===== src/rtl/fifo_rd_packer.sv =====
// Drains an 8-bit FIFO one entry per three cycles and packs PACK_RATIO entries into a wide valid/ready word.
// Optional idle auto-flush is compiled in with `define PACK_TIMEOUT_EN.
module fifo_rd_packer #(
  parameter int DATA_WIDTH     = 8,
  parameter int PACK_RATIO     = 4,
  parameter int TIMEOUT_CYCLES = 64
) (
  input  logic                                  clk,
  input  logic                                  rst,
  input  logic                                  fifo_empty,
  input  logic [DATA_WIDTH-1:0]                 fifo_dout,
  output logic                                  fifo_ren,
  input  logic                                  flush,
  output logic [DATA_WIDTH*PACK_RATIO-1:0]      out_data,
  output logic [$clog2(PACK_RATIO+1)-1:0]       out_cnt,
  output logic                                  out_valid,
  input  logic                                  out_ready,
  output logic                                  busy
);

  localparam int CW = $clog2(PACK_RATIO + 1);
  localparam int WW = DATA_WIDTH * PACK_RATIO;

  typedef enum logic [1:0] {IDLE, REQ, CAP, HOLD} state_t;

  state_t          r_state;
  logic [CW-1:0]   r_lane_cnt;
  logic [WW-1:0]   r_pack;
  logic            r_fifo_ren;
  logic            r_out_valid;
  logic [WW-1:0]   r_out_data;
  logic [CW-1:0]   r_out_cnt;

  logic            w_out_free;
  logic            w_timeout;

  assign w_out_free = !r_out_valid || out_ready;

`ifdef PACK_TIMEOUT_EN
  localparam int TW = (TIMEOUT_CYCLES > 1) ? $clog2(TIMEOUT_CYCLES) : 1;

  logic [TW-1:0] r_idle_cnt;

  assign w_timeout = (r_state == IDLE) && (r_lane_cnt != '0) &&
                     (r_idle_cnt == TW'(TIMEOUT_CYCLES - 1));

  // Counts only while a partial word is parked and the FIFO has nothing to offer.
  always_ff @(posedge clk) begin
    if (rst) begin
      r_idle_cnt <= '0;
    end else if (r_state == REQ) begin
      r_idle_cnt <= '0;
    end else if ((r_state == IDLE) && (r_lane_cnt != '0) && fifo_empty && !w_timeout) begin
      r_idle_cnt <= r_idle_cnt + 1'b1;
    end
  end
`else
  assign w_timeout = 1'b0;
`endif

  always_ff @(posedge clk) begin
    if (rst) begin
      r_state     <= IDLE;
      r_lane_cnt  <= '0;
      // NOTE: the pack register is reset too, so a partial word caught by reset can never leak out.
      r_pack      <= '0;
      r_fifo_ren  <= 1'b0;
      r_out_valid <= 1'b0;
      r_out_data  <= '0;
      r_out_cnt   <= '0;
    end else begin
      r_fifo_ren <= 1'b0;
      if (r_out_valid && out_ready) r_out_valid <= 1'b0;

      case (r_state)
        IDLE: begin
          if (flush) begin
            if (r_lane_cnt != '0) r_state <= HOLD;
          end else if (!fifo_empty && (r_lane_cnt < CW'(PACK_RATIO))) begin
            r_state    <= REQ;
            r_fifo_ren <= 1'b1;
          end else if (w_timeout) begin
            r_state <= HOLD;
          end
        end
        REQ: r_state <= CAP;
        CAP: begin
          r_pack[int'(r_lane_cnt)*DATA_WIDTH +: DATA_WIDTH] <= fifo_dout;
          r_lane_cnt <= r_lane_cnt + 1'b1;
          r_state    <= (r_lane_cnt == CW'(PACK_RATIO - 1)) ? HOLD : IDLE;
        end
        HOLD: begin
          // Unfilled lanes are already zero because the pack register is cleared on every load.
          if (w_out_free) begin
            r_out_data  <= r_pack;
            r_out_cnt   <= r_lane_cnt;
            r_out_valid <= 1'b1;
            r_lane_cnt  <= '0;
            r_pack      <= '0;
            r_state     <= IDLE;
          end
        end
        default: r_state <= IDLE;
      endcase
    end
  end

  assign fifo_ren  = r_fifo_ren;
  assign out_data  = r_out_data;
  assign out_cnt   = r_out_cnt;
  assign out_valid = r_out_valid;
  assign busy      = (r_state != IDLE) || (r_lane_cnt != '0) || r_out_valid;

endmodule


===== config.mk =====
export PLATFORM = ihp-sg13g2
export DESIGN_NAME = fifo_rd_packer
export DESIGN_NICKNAME = d
export VERILOG_FILES = /design/src/rtl/fifo_rd_packer.sv
export SDC_FILE = /design/constraint.sdc
export NUM_CORES = 1
export LEC_CHECK = 0
export BUFFER_PORTS_ARGS = -buffer_cell sg13g2_buf_2
export CORE_MARGIN = 20
export CORE_UTILIZATION = 45
export DETAILED_ROUTE_END_ITERATION = 10
export GPL_ROUTABILITY_DRIVEN = 0
export GPL_TIMING_DRIVEN = 0
export PLACE_DENSITY = 0.69
export SKIP_LAST_GASP = 1
export SYNTH_ARGS = -nofsm -noshare
export SYNTH_HDL_FRONTEND = slang
export SYNTH_SLANG_ARGS = --single-unit
export TNS_END_PERCENT = 20

===== constraint.sdc =====
create_clock -name clk -period 1.2 [get_ports clk]
set_clock_uncertainty 0.2 [all_clocks]
set_input_delay 0.12 -clock clk [delete_from_list [all_inputs] [get_ports clk]]
set_output_delay 0.12 -clock clk [all_outputs]
set_load 0.01 [all_outputs]

==> flow_metrics.env, run 1 <==
export IMPL_seqCellArea_um2=3640
export IMPL_hpwlAfterDp_um=10900
export IMPL_finish_net_count=600
export IMPL_start_kind="flip-flop"
export IMPL_layout_drive_gt1_share=0.228
export IMPL_dp_cells=528
export IMPL_relSlewSlack=0.918
export IMPL_n_fill_cell=655
export IMPL_die_h_um=162
export IMPL_syn_area_um2=6660
export IMPL_setup_ws_ps=-26.9
export IMPL_cp_end_kind="flip-flop"
export IMPL_drtPass1Iterations=4
export IMPL_cts_max_level=4
export IMPL_fp_dieW_um=162
export IMPL_area_growth_pct=42.8
export IMPL_cts_made_buffers=17
export IMPL_num_rows=31
export IMPL_clk_pin_slew_ps=30
export IMPL_antenna_found_initial=0
export IMPL_drv_cap=0
export IMPL_core_area_um2=14200
export IMPL_grt_pass1_wl_um=23100
export IMPL_final_common_cell="tiehi"
export IMPL_clk_latency_ps=330
export IMPL_instances_no_fill=591
export IMPL_drv_slew=0
export IMPL_grt_use_metal3=0.117
export IMPL_grt_start_max_net_pins=17
export IMPL_grt_use_metal4=0.00122
export IMPL_synth_seq_cells=74
export IMPL_clk_path_buf_depth=2
export IMPL_post_route_period_util=1.02
export IMPL_required_ps=1210
export IMPL_vias=3394
export IMPL_dp_worst_setup_slack_ps=-433
export IMPL_design_area_um2=9510
export IMPL_ios=51
export IMPL_antenna_cells=0
export IMPL_tightest_slew_ps=204
export IMPL_drt_wl_total_um=15600
export IMPL_synth_cells=370
export IMPL_overflow=0
export IMPL_hold_ws_ps=14.2
export IMPL_p_leak_nw=377
export IMPL_clock_sinks=74
export IMPL_layout_common_cells="tiehi (74), a21oi_1 (70), dfrbpq_1 (68)"
export IMPL_cts_root_buf="buf_4"
export IMPL_yosysSeqAreaShare=0.544
export IMPL_vias_per_cell=5.74
export IMPL_pwr_density_cell_nw_per_um2=654
export IMPL_arrival_ps=1240
export IMPL_grt_pass1_vias=3451
export IMPL_crit_type="reg2reg"
export IMPL_setup_viol=11
export IMPL_post_route_min_period_ps=1230
export IMPL_rsz0062_at_grt="true"
export IMPL_drtIter0Drc=218
export IMPL_drv_fanout=1
export IMPL_globalRouteTotalUtil=0.0788
export IMPL_timing_fmax_mhz=815
export IMPL_peakVddDrop_mv=8.94
export IMPL_top_usage_layer="Metal2"
export IMPL_wl_per_cell_um=26.4
export IMPL_ff2ff_setup_slack_ps=-30
export IMPL_place_area_um2=7900
export IMPL_ys_types=29
export IMPL_drt_drc_violations_left=0
export IMPL_num_tap_cells=0
export IMPL_failed_checks="max-fanout violations, negative setup slack"
export IMPL_start_util=0.468
export IMPL_status="complete, but fails checks"
export IMPL_hold_viol_final=0
export IMPL_io_buffers=50
export IMPL_die_area_um2=26100
export IMPL_hp_class="in2reg"
export IMPL_synth_area_per_cell_um2=18.0
export IMPL_use_metal2=0.208
export IMPL_ant_nets=0
export IMPL_tritoncts="built"
export IMPL_synth_warnings=1
export IMPL_multi_input_area_um2=2680
export IMPL_cp_max_fo=8
## cell usage after synthesis
| library cell | count | area share |
|---|---|---|
| o21ai_1 | 37 | 0.050 |
| and3_1 | 1 | 0.0019 |
| dfrbpq_1 | 74 | 0.54 |
| buf_1 | 14 | 0.015 |
| nand3_1 | 38 | 0.052 |
| mux2_1 | 29 | 0.079 |
| and4_1 | 2 | 0.0044 |
| buf_8 | 2 | 0.0071 |
| nand4_1 | 1 | 0.0016 |
| nor2_1 | 5 | 0.0054 |
| nor4_1 | 1 | 0.0016 |
| a21o_1 | 3 | 0.0057 |
| a22oi_1 | 1 | 0.0016 |
| a221oi_1 | 2 | 0.0044 |
| and2_1 | 12 | 0.016 |
| tiehi | 1 | 0.0011 |
| xor2_1 | 1 | 0.0022 |
| nor3_2 | 1 | 0.0025 |
| nand2b_1 | 35 | 0.048 |
| a21oi_1 | 73 | 0.099 |
| or2_1 | 2 | 0.0027 |
| nand2_1 | 1 | 0.0011 |
| nand3b_1 | 4 | 0.0076 |
| buf_4 | 5 | 0.011 |
| nor2b_2 | 1 | 0.0019 |
| or3_1 | 1 | 0.0019 |
| inv_1 | 2 | 0.0016 |
| nor2b_1 | 3 | 0.0041 |
| buf_2 | 18 | 0.025 |
## metrics by stage
step	power [mW]	util	TNS, ps
4_1_cts	6.12	0.645	-684
3_3_place_gp	4.08	0.537	-690
5_1_grt	6.40	0.668	-2050
2_1_floorplan	3.94	-	0
6_report	6.22	0.668	-119
3_5_place_dp	4.12	0.555	-19350
## flip-flops by register name, summed over array words and instances (netlist names)
register / count
r_pack: 32
fifo_ren: 1
out_cnt: 3
out_data: 32
out_valid: 1
r_lane_cnt: 3
r_state: 2
## per-layer routing
metal   share of wire  wire [um]
Metal4          0.043        675
Metal3           0.41       6340
Metal2           0.55       8570
Metal5        0.00013          2
## layout make-up
cell class                      instances  share of cell area
Tie cell                               74              0.0565
Clock inverter                          6             0.00343
Clock buffer                           17              0.0412
Sequential cell                        74               0.382
Timing Repair Buffer                  129               0.173
Buffer                                 35              0.0612
Multi-Input combinational cell        254               0.281
Inverter                                2             0.00114
## timing repair
item,4_1_cts,5_1_grt
pin swaps,15,14
resized for setup,78,35
endpoints found under the hold margin,40,0
hold buffers,13,0
setup endpoints to repair,73,70
setup buffers,22,13
## cells by family after synthesis
group / share of synthesized area
other: 0.00109
DFF: 0.544
AOI/OAI and AO/OA: 0.162
xor gates and xnor gates: 0.00218
muxes: 0.0790
and+or+nand+nor: 0.153
buffers and inverters: 0.0594
## power by group
part / total [mW] / switching, mW / internal [mW]
sequential: 3.51 / 0.0418 / 3.46
clock: 1.71 / 0.694 / 1.02
combinational: 1.00 / 0.436 / 0.567
## worst max-delay path, stage by stage (launching register included)
cell	delay, ps
dfrbpq_2	210
buf_16	80
and2_2	130
buf_16	100
buf_2	100
buf_8	90
a21oi_1	60
a21o_1	150
## worst paths after layout
| kind | start | end | cells past startpoint |
|---|---|---|---|
| setup / recovery | r_state[0] | r_pack[15] | 7 |
| hold / removal | rst | r_pack[24] | 4 |
| setup reg to reg | r_state[0] | r_pack[15] | 7 |
| hold reg to reg | r_pack[5] | out_data[5] | 2 |
(Power assumes the default switching activity.)
==> inputs of run 2 (changes only) <==
Settings changed: ABC_AREA set to 1, CTS_BUF_LIST set to sg13g2_buf_2 sg13g2_buf_4 sg13g2_buf_8, PLACE_DENSITY 0.69 to 0.7.
==> run 2 against run 1 <==
Effect of this change: register-to-register slack got worse by 60 ps; the flow still finishes with violations (max-fanout violations, negative setup slack); critical endpoint is now r_pack[14]; wire length decreased by 15%; clock power is essentially flat; power up 8.7%; area after synthesis shrank 9.3%.
==> flow_metrics.env, run 2 <==
export IMPL_status="complete, but fails checks"
export IMPL_failed_checks="max-fanout violations, negative setup slack"
export IMPL_synth_most_common_cell="dfrbpq_1"
export IMPL_start_util=0.476
export IMPL_cp_max_fo=7
export IMPL_synth_top_area_cell="dfrbpq_1"
export IMPL_ys_top_cells_by_area="dfrbpq_1 (60%), a21oi_1 (11%), o21ai_1 (6.6%)"
export IMPL_hold_viol_final=0
export IMPL_synth_cells=363
export IMPL_antenna_found_initial=0
export IMPL_grt_pass1_wl_um=19700
export IMPL_vias_per_cell=5.27
export IMPL_final_common_cell="tiehi"
export IMPL_yosysSeqAreaShare=0.600
export IMPL_ys_types=22
export IMPL_synth_area_per_cell_um2=16.6
export IMPL_cts_root_buf="buf_4"
export IMPL_wl_per_cell_um=23.1
export IMPL_rsz0062_at_grt="true"
export IMPL_drt_wl_total_um=13200
export IMPL_relSlewSlack=0.873
export IMPL_drtIter0Drc=196
export IMPL_dp_worst_setup_slack_ps=-434
export IMPL_peakVddDrop_mv=11.9
export IMPL_cts_made_buffers=17
export IMPL_synth_seq_cells=74
export IMPL_grt_pass1_vias=3022
export IMPL_hold_ws_ps=5.73
export IMPL_drv_fanout=1
export IMPL_timing_fmax_mhz=775
export IMPL_overflow=0
export IMPL_clk_path_buf_depth=2
export IMPL_core_area_um2=12700
export IMPL_hpwlAfterDp_um=9290
export IMPL_drtPass1Iterations=4
export IMPL_setup_ws_ps=-90.1
export IMPL_num_tap_cells=0
export IMPL_globalRouteTotalUtil=0.0739
export IMPL_cts_max_level=4
export IMPL_syn_area_um2=6040
export IMPL_yosys_area_top_type_share=0.600
export IMPL_clk_latency_ps=330
export IMPL_die_area_um2=24300
export IMPL_finish_net_count=582
export IMPL_setup_viol=38
export IMPL_drv_cap=0
export IMPL_fp_dieW_um=156
export IMPL_die_h_um=156
export IMPL_clock_sinks=74
export IMPL_synth_ff_type="dfrbpq_1"
export IMPL_layout_common_cells="tiehi (74), dfrbpq_1 (68), a21oi_1 (63)"
export IMPL_tightest_slew_ps=319
export IMPL_required_ps=1200
export IMPL_synth_warnings=1
export IMPL_post_route_min_period_ps=1290
export IMPL_start_kind="flip-flop"
export IMPL_tritoncts="built"
export IMPL_hp_class="in2reg"
export IMPL_pwr_density_cell_nw_per_um2=801
export IMPL_cp_end_kind="flip-flop"
export IMPL_arrival_ps=1290
export IMPL_ios=51
export IMPL_drv_slew=0
export IMPL_p_leak_nw=324
export IMPL_layout_drive_gt1_share=0.250
export IMPL_num_rows=29
export IMPL_drt_drc_violations_left=0
export IMPL_ant_nets=0
export IMPL_io_buffers=50
export IMPL_antenna_cells=0
export IMPL_vias=3019
export IMPL_post_route_period_util=1.08
export IMPL_area_growth_pct=39.9
export IMPL_crit_type="reg2reg"
export IMPL_clk_pin_slew_ps=30
export IMPL_worstHoldPathCells=6
export IMPL_ys_top_cells_by_count="dfrbpq_1 (74), a21oi_1 (70), inv_1 (45)"
export IMPL_ff2ff_path_depth=6
export IMPL_grt_start_max_net_pins=17
run 2: path summary, 6_finish.rpt:
path,startpoint,to,slack [ps]
min reg2reg,r_pack[11],out_data[11],90
max reg2reg,r_state[0],r_pack[14],-90
min,out_ready,out_data[17],6
max,r_state[0],r_pack[14],-90
run 2: critical path: stages (launching register included):
cell and delay (ps):
dfrbpq_2 200, nand2_2 60, buf_8 80, inv_2 80, nor2b_1 280, nand3_1 160, a21oi_1 100
run 2: per-stage QoR:
| stage | cells | util | setup TNS, ps | instance area [um2] | total power [mW] |
|---|---|---|---|---|---|
| floorplan | 436 | - | 0 | 6570 | 4.39 |
| global placement | 486 | 0.554 | -2630 | 7020 | 4.69 |
| detailed placement | 506 | 0.565 | -17560 | 7170 | 4.75 |
| CTS | 565 | 0.644 | -1260 | 8160 | 6.62 |
| global route | 573 | 0.666 | -4630 | 8450 | 7.04 |
| finish | 573 | 0.666 | -1190 | 8450 | 6.77 |
run 2: cells by family after synthesis:
group / Yosys count / share of synthesized area
AO/OA/AOI/OAI: 115 / 0.174
buffers and inverters: 65 / 0.0754
flip-flops: 74 / 0.600
other: 1 / 0.00120
AND/OR/NAND/NOR: 108 / 0.150
run 2: power breakdown:
part           switching, mW  total, mW  internal, mW
Sequential             0.104       3.83          3.72
Clock                  0.664       1.68          1.02
Combinational          0.671       1.26         0.585
Total                   1.44       6.77          5.33
run 2: repair_timing:
item | CTS | global route
hold buffers | 15 | 1
gates resized for setup | 36 | 37
pin swaps | 7 | 18
setup buffers | 21 | 13
setup endpoints to repair | 70 | 68
hold endpoints to repair | 38 | 1
run 2: layout make-up:
cell class,count,area (um2)
buffer,16,191
clock buffer,17,392
clock inverter,6,32.7
fill,610,4230
inverter,48,279
multi-input combinational,223,2070
sequential,74,3640
tie,74,537
timing repair buffer,115,1320
run 2: layer usage:
metal	track usage	wire length [um]	vias up
Metal1	-	-	1593
Metal5	0	0	-
Metal2	0.196	7100	1336
Metal4	0.000570	719	0
Metal3	0.109	5400	90
==> inputs of run 3 (changes only) <==
Settings changed: MAX_ROUTING_LAYER set to Metal4, PLACE_DENSITY 0.7 to 0.63.
==> run 3 against run 2 <==
Effect of this change: the run ends with negative hold slack, max-fanout violations, negative setup slack unresolved; critical path depth up 2; cell area down 1.1%; hold slack worse by 9.3 ps; largest cell class unchanged; die area unchanged; utilization down 0.76 points; wire length down 5.7%; combinational power down 6%; cell count down 0.52%.
==> flow_metrics.env, run 3 (synthesis gave the netlist of run 2 again) <==
export IMPL_status="complete, but fails checks"
export IMPL_failed_checks="negative hold slack, max-fanout violations, negative setup slack"
export IMPL_core_area_um2=12700
export IMPL_final_util=0.659
export IMPL_drtIter0Drc=133
export IMPL_dp_worst_setup_slack_ps=-500
export IMPL_cts_made_buffers=17
export IMPL_tritoncts="built"
export IMPL_grt_use_metal4=0
export IMPL_clock_sinks=74
export IMPL_die_area_um2=24300
export IMPL_io_buffers=50
export IMPL_area_growth_pct=38.3
export IMPL_crit_type="reg2reg"
export IMPL_timing_fmax_mhz=796
export IMPL_antenna_found_initial=0
export IMPL_drtPass1Iterations=4
export IMPL_n_fill_cell=650
export IMPL_hpwlAfterDp_um=9200
export IMPL_grt_pass1_vias=3046
export IMPL_die_h_um=156
export IMPL_worstSetupEndpoint="r_pack[4]"
export IMPL_top_usage_layer="Metal2"
export IMPL_grt_use_metal3=0.111
export IMPL_hp_class="in2reg"
export IMPL_wl_per_cell_um=21.9
export IMPL_drt_wl_total_um=12500
export IMPL_required_ps=1200
export IMPL_peakVddDrop_mv=14.5
export IMPL_vias=2896
export IMPL_pwr_density_cell_nw_per_um2=801
export IMPL_fp_dieW_um=156
export IMPL_start_util=0.476
export IMPL_final_common_cell="tiehi"
export IMPL_ios=51
export IMPL_setup_ws_ps=-56.4
export IMPL_ff2ff_setup_slack_ps=-60
export IMPL_power_mw=6.69
export IMPL_instances_no_fill=570
export IMPL_drt_drc_violations_left=0
export IMPL_drv_slew=0
export IMPL_fin_setup_tns_ps=-889
export IMPL_cts_root_buf="buf_4"
export IMPL_ant_nets=0
export IMPL_design_area_um2=8350
export IMPL_rsz0062_at_grt="true"
export IMPL_hold_ws_ps=-3.56
export IMPL_arrival_ps=1260
export IMPL_clk_pin_slew_ps=30
export IMPL_grt_start_max_net_pins=17
export IMPL_timing_rr_start="r_state[1]"
export IMPL_vias_per_cell=5.08
export IMPL_dp_cells=506
export IMPL_antenna_cells=0
export IMPL_place_area_um2=7170
export IMPL_start_kind="flip-flop"
export IMPL_cp_max_fo=8
export IMPL_num_rows=29
export IMPL_clk_latency_ps=340
export IMPL_drv_fanout=1
export IMPL_setup_worst_path_start="r_state[1]"
export IMPL_tightest_slew_ps=215
export IMPL_num_tap_cells=0
export IMPL_p_leak_nw=318
export IMPL_relSlewSlack=0.914
export IMPL_cts_max_level=4
export IMPL_setup_viol=35
export IMPL_clk_path_buf_depth=2
export IMPL_finish_net_count=579
export IMPL_cp_end_kind="flip-flop"
export IMPL_drv_cap=0
export IMPL_overflow=0
export IMPL_rr_endpoint="r_pack[4]"
export IMPL_post_route_min_period_ps=1260
export IMPL_ff2ff_path_depth=8
export IMPL_globalRouteTotalUtil=0.0984
export IMPL_layout_drive_gt1_share=0.260
export IMPL_hold_viol_final=1
export IMPL_post_route_period_util=1.05
export IMPL_use_metal2=0.180
export IMPL_layout_common_cells="tiehi (74), dfrbpq_1 (69), a21oi_1 (63)"
export IMPL_grt_pass1_wl_um=19100
run 3: cell count changes in the layout (fill, tap and decap cells not counted), sizes merged:
| cell | before | now |
|---|---|---|
| buf | 132 | 129 |
run 3: routing by layer:
metal	up-vias	wire (um)
Metal1	1590	-
Metal2	1270	6890
Metal3	36	5390
Metal4	0	188
Metal5	-	0
run 3: area by class of cell:
type	count	area (um2)	area share
tie cells	74	537	0.0643
multi-input cells	223	2090	0.250
repair buffers	111	1200	0.144
clock buffers	17	392	0.0469
clock inverters	6	32.7	0.00391
flip-flops and latches	74	3630	0.435
inverters	48	283	0.0339
plain buffers	17	185	0.0222
run 3: power by group:
group,internal (mW),switching (mW)
sequential,3.72,0.103
combinational,0.529,0.651
clock,1.02,0.667
total,5.27,1.42
run 3: what timing repair did:
item                                    in CTS  in global routing
setup buffers                               20                 10
pin swaps                                    6                 12
gates resized for setup                     36                 36
endpoints found under the setup margin      71                 68
endpoints found under the hold margin       38                  0
hold buffers                                16                  0
run 3: how the worst min path moves through the flow:
| stage | startpoint | slack [ps] | endpoint | cells after the start |
|---|---|---|---|---|
| 5_1_grt | out_ready | 20 | r_state[1] | 7 |
| 4_1_cts | out_ready | -20 | r_state[1] | 7 |
| 6_report | out_ready | -4 | r_state[1] | 7 |
| 2_1_floorplan | fifo_empty | 60 | fifo_ren | 2 |
| 3_5_place_dp | r_pack[16] | 80 | out_data[16] | 2 |
| 3_3_place_gp | r_pack[21] | 80 | out_data[21] | 2 |
run 3: critical path, cell delays in order, from the launching register on:
cell	delay [ps]
dfrbpq_2	200
nand2_2	60
buf_2	90
nor2_2	40
nor2_2	140
buf_8	120
buf_16	70
nand3_1	120
a21oi_2	90
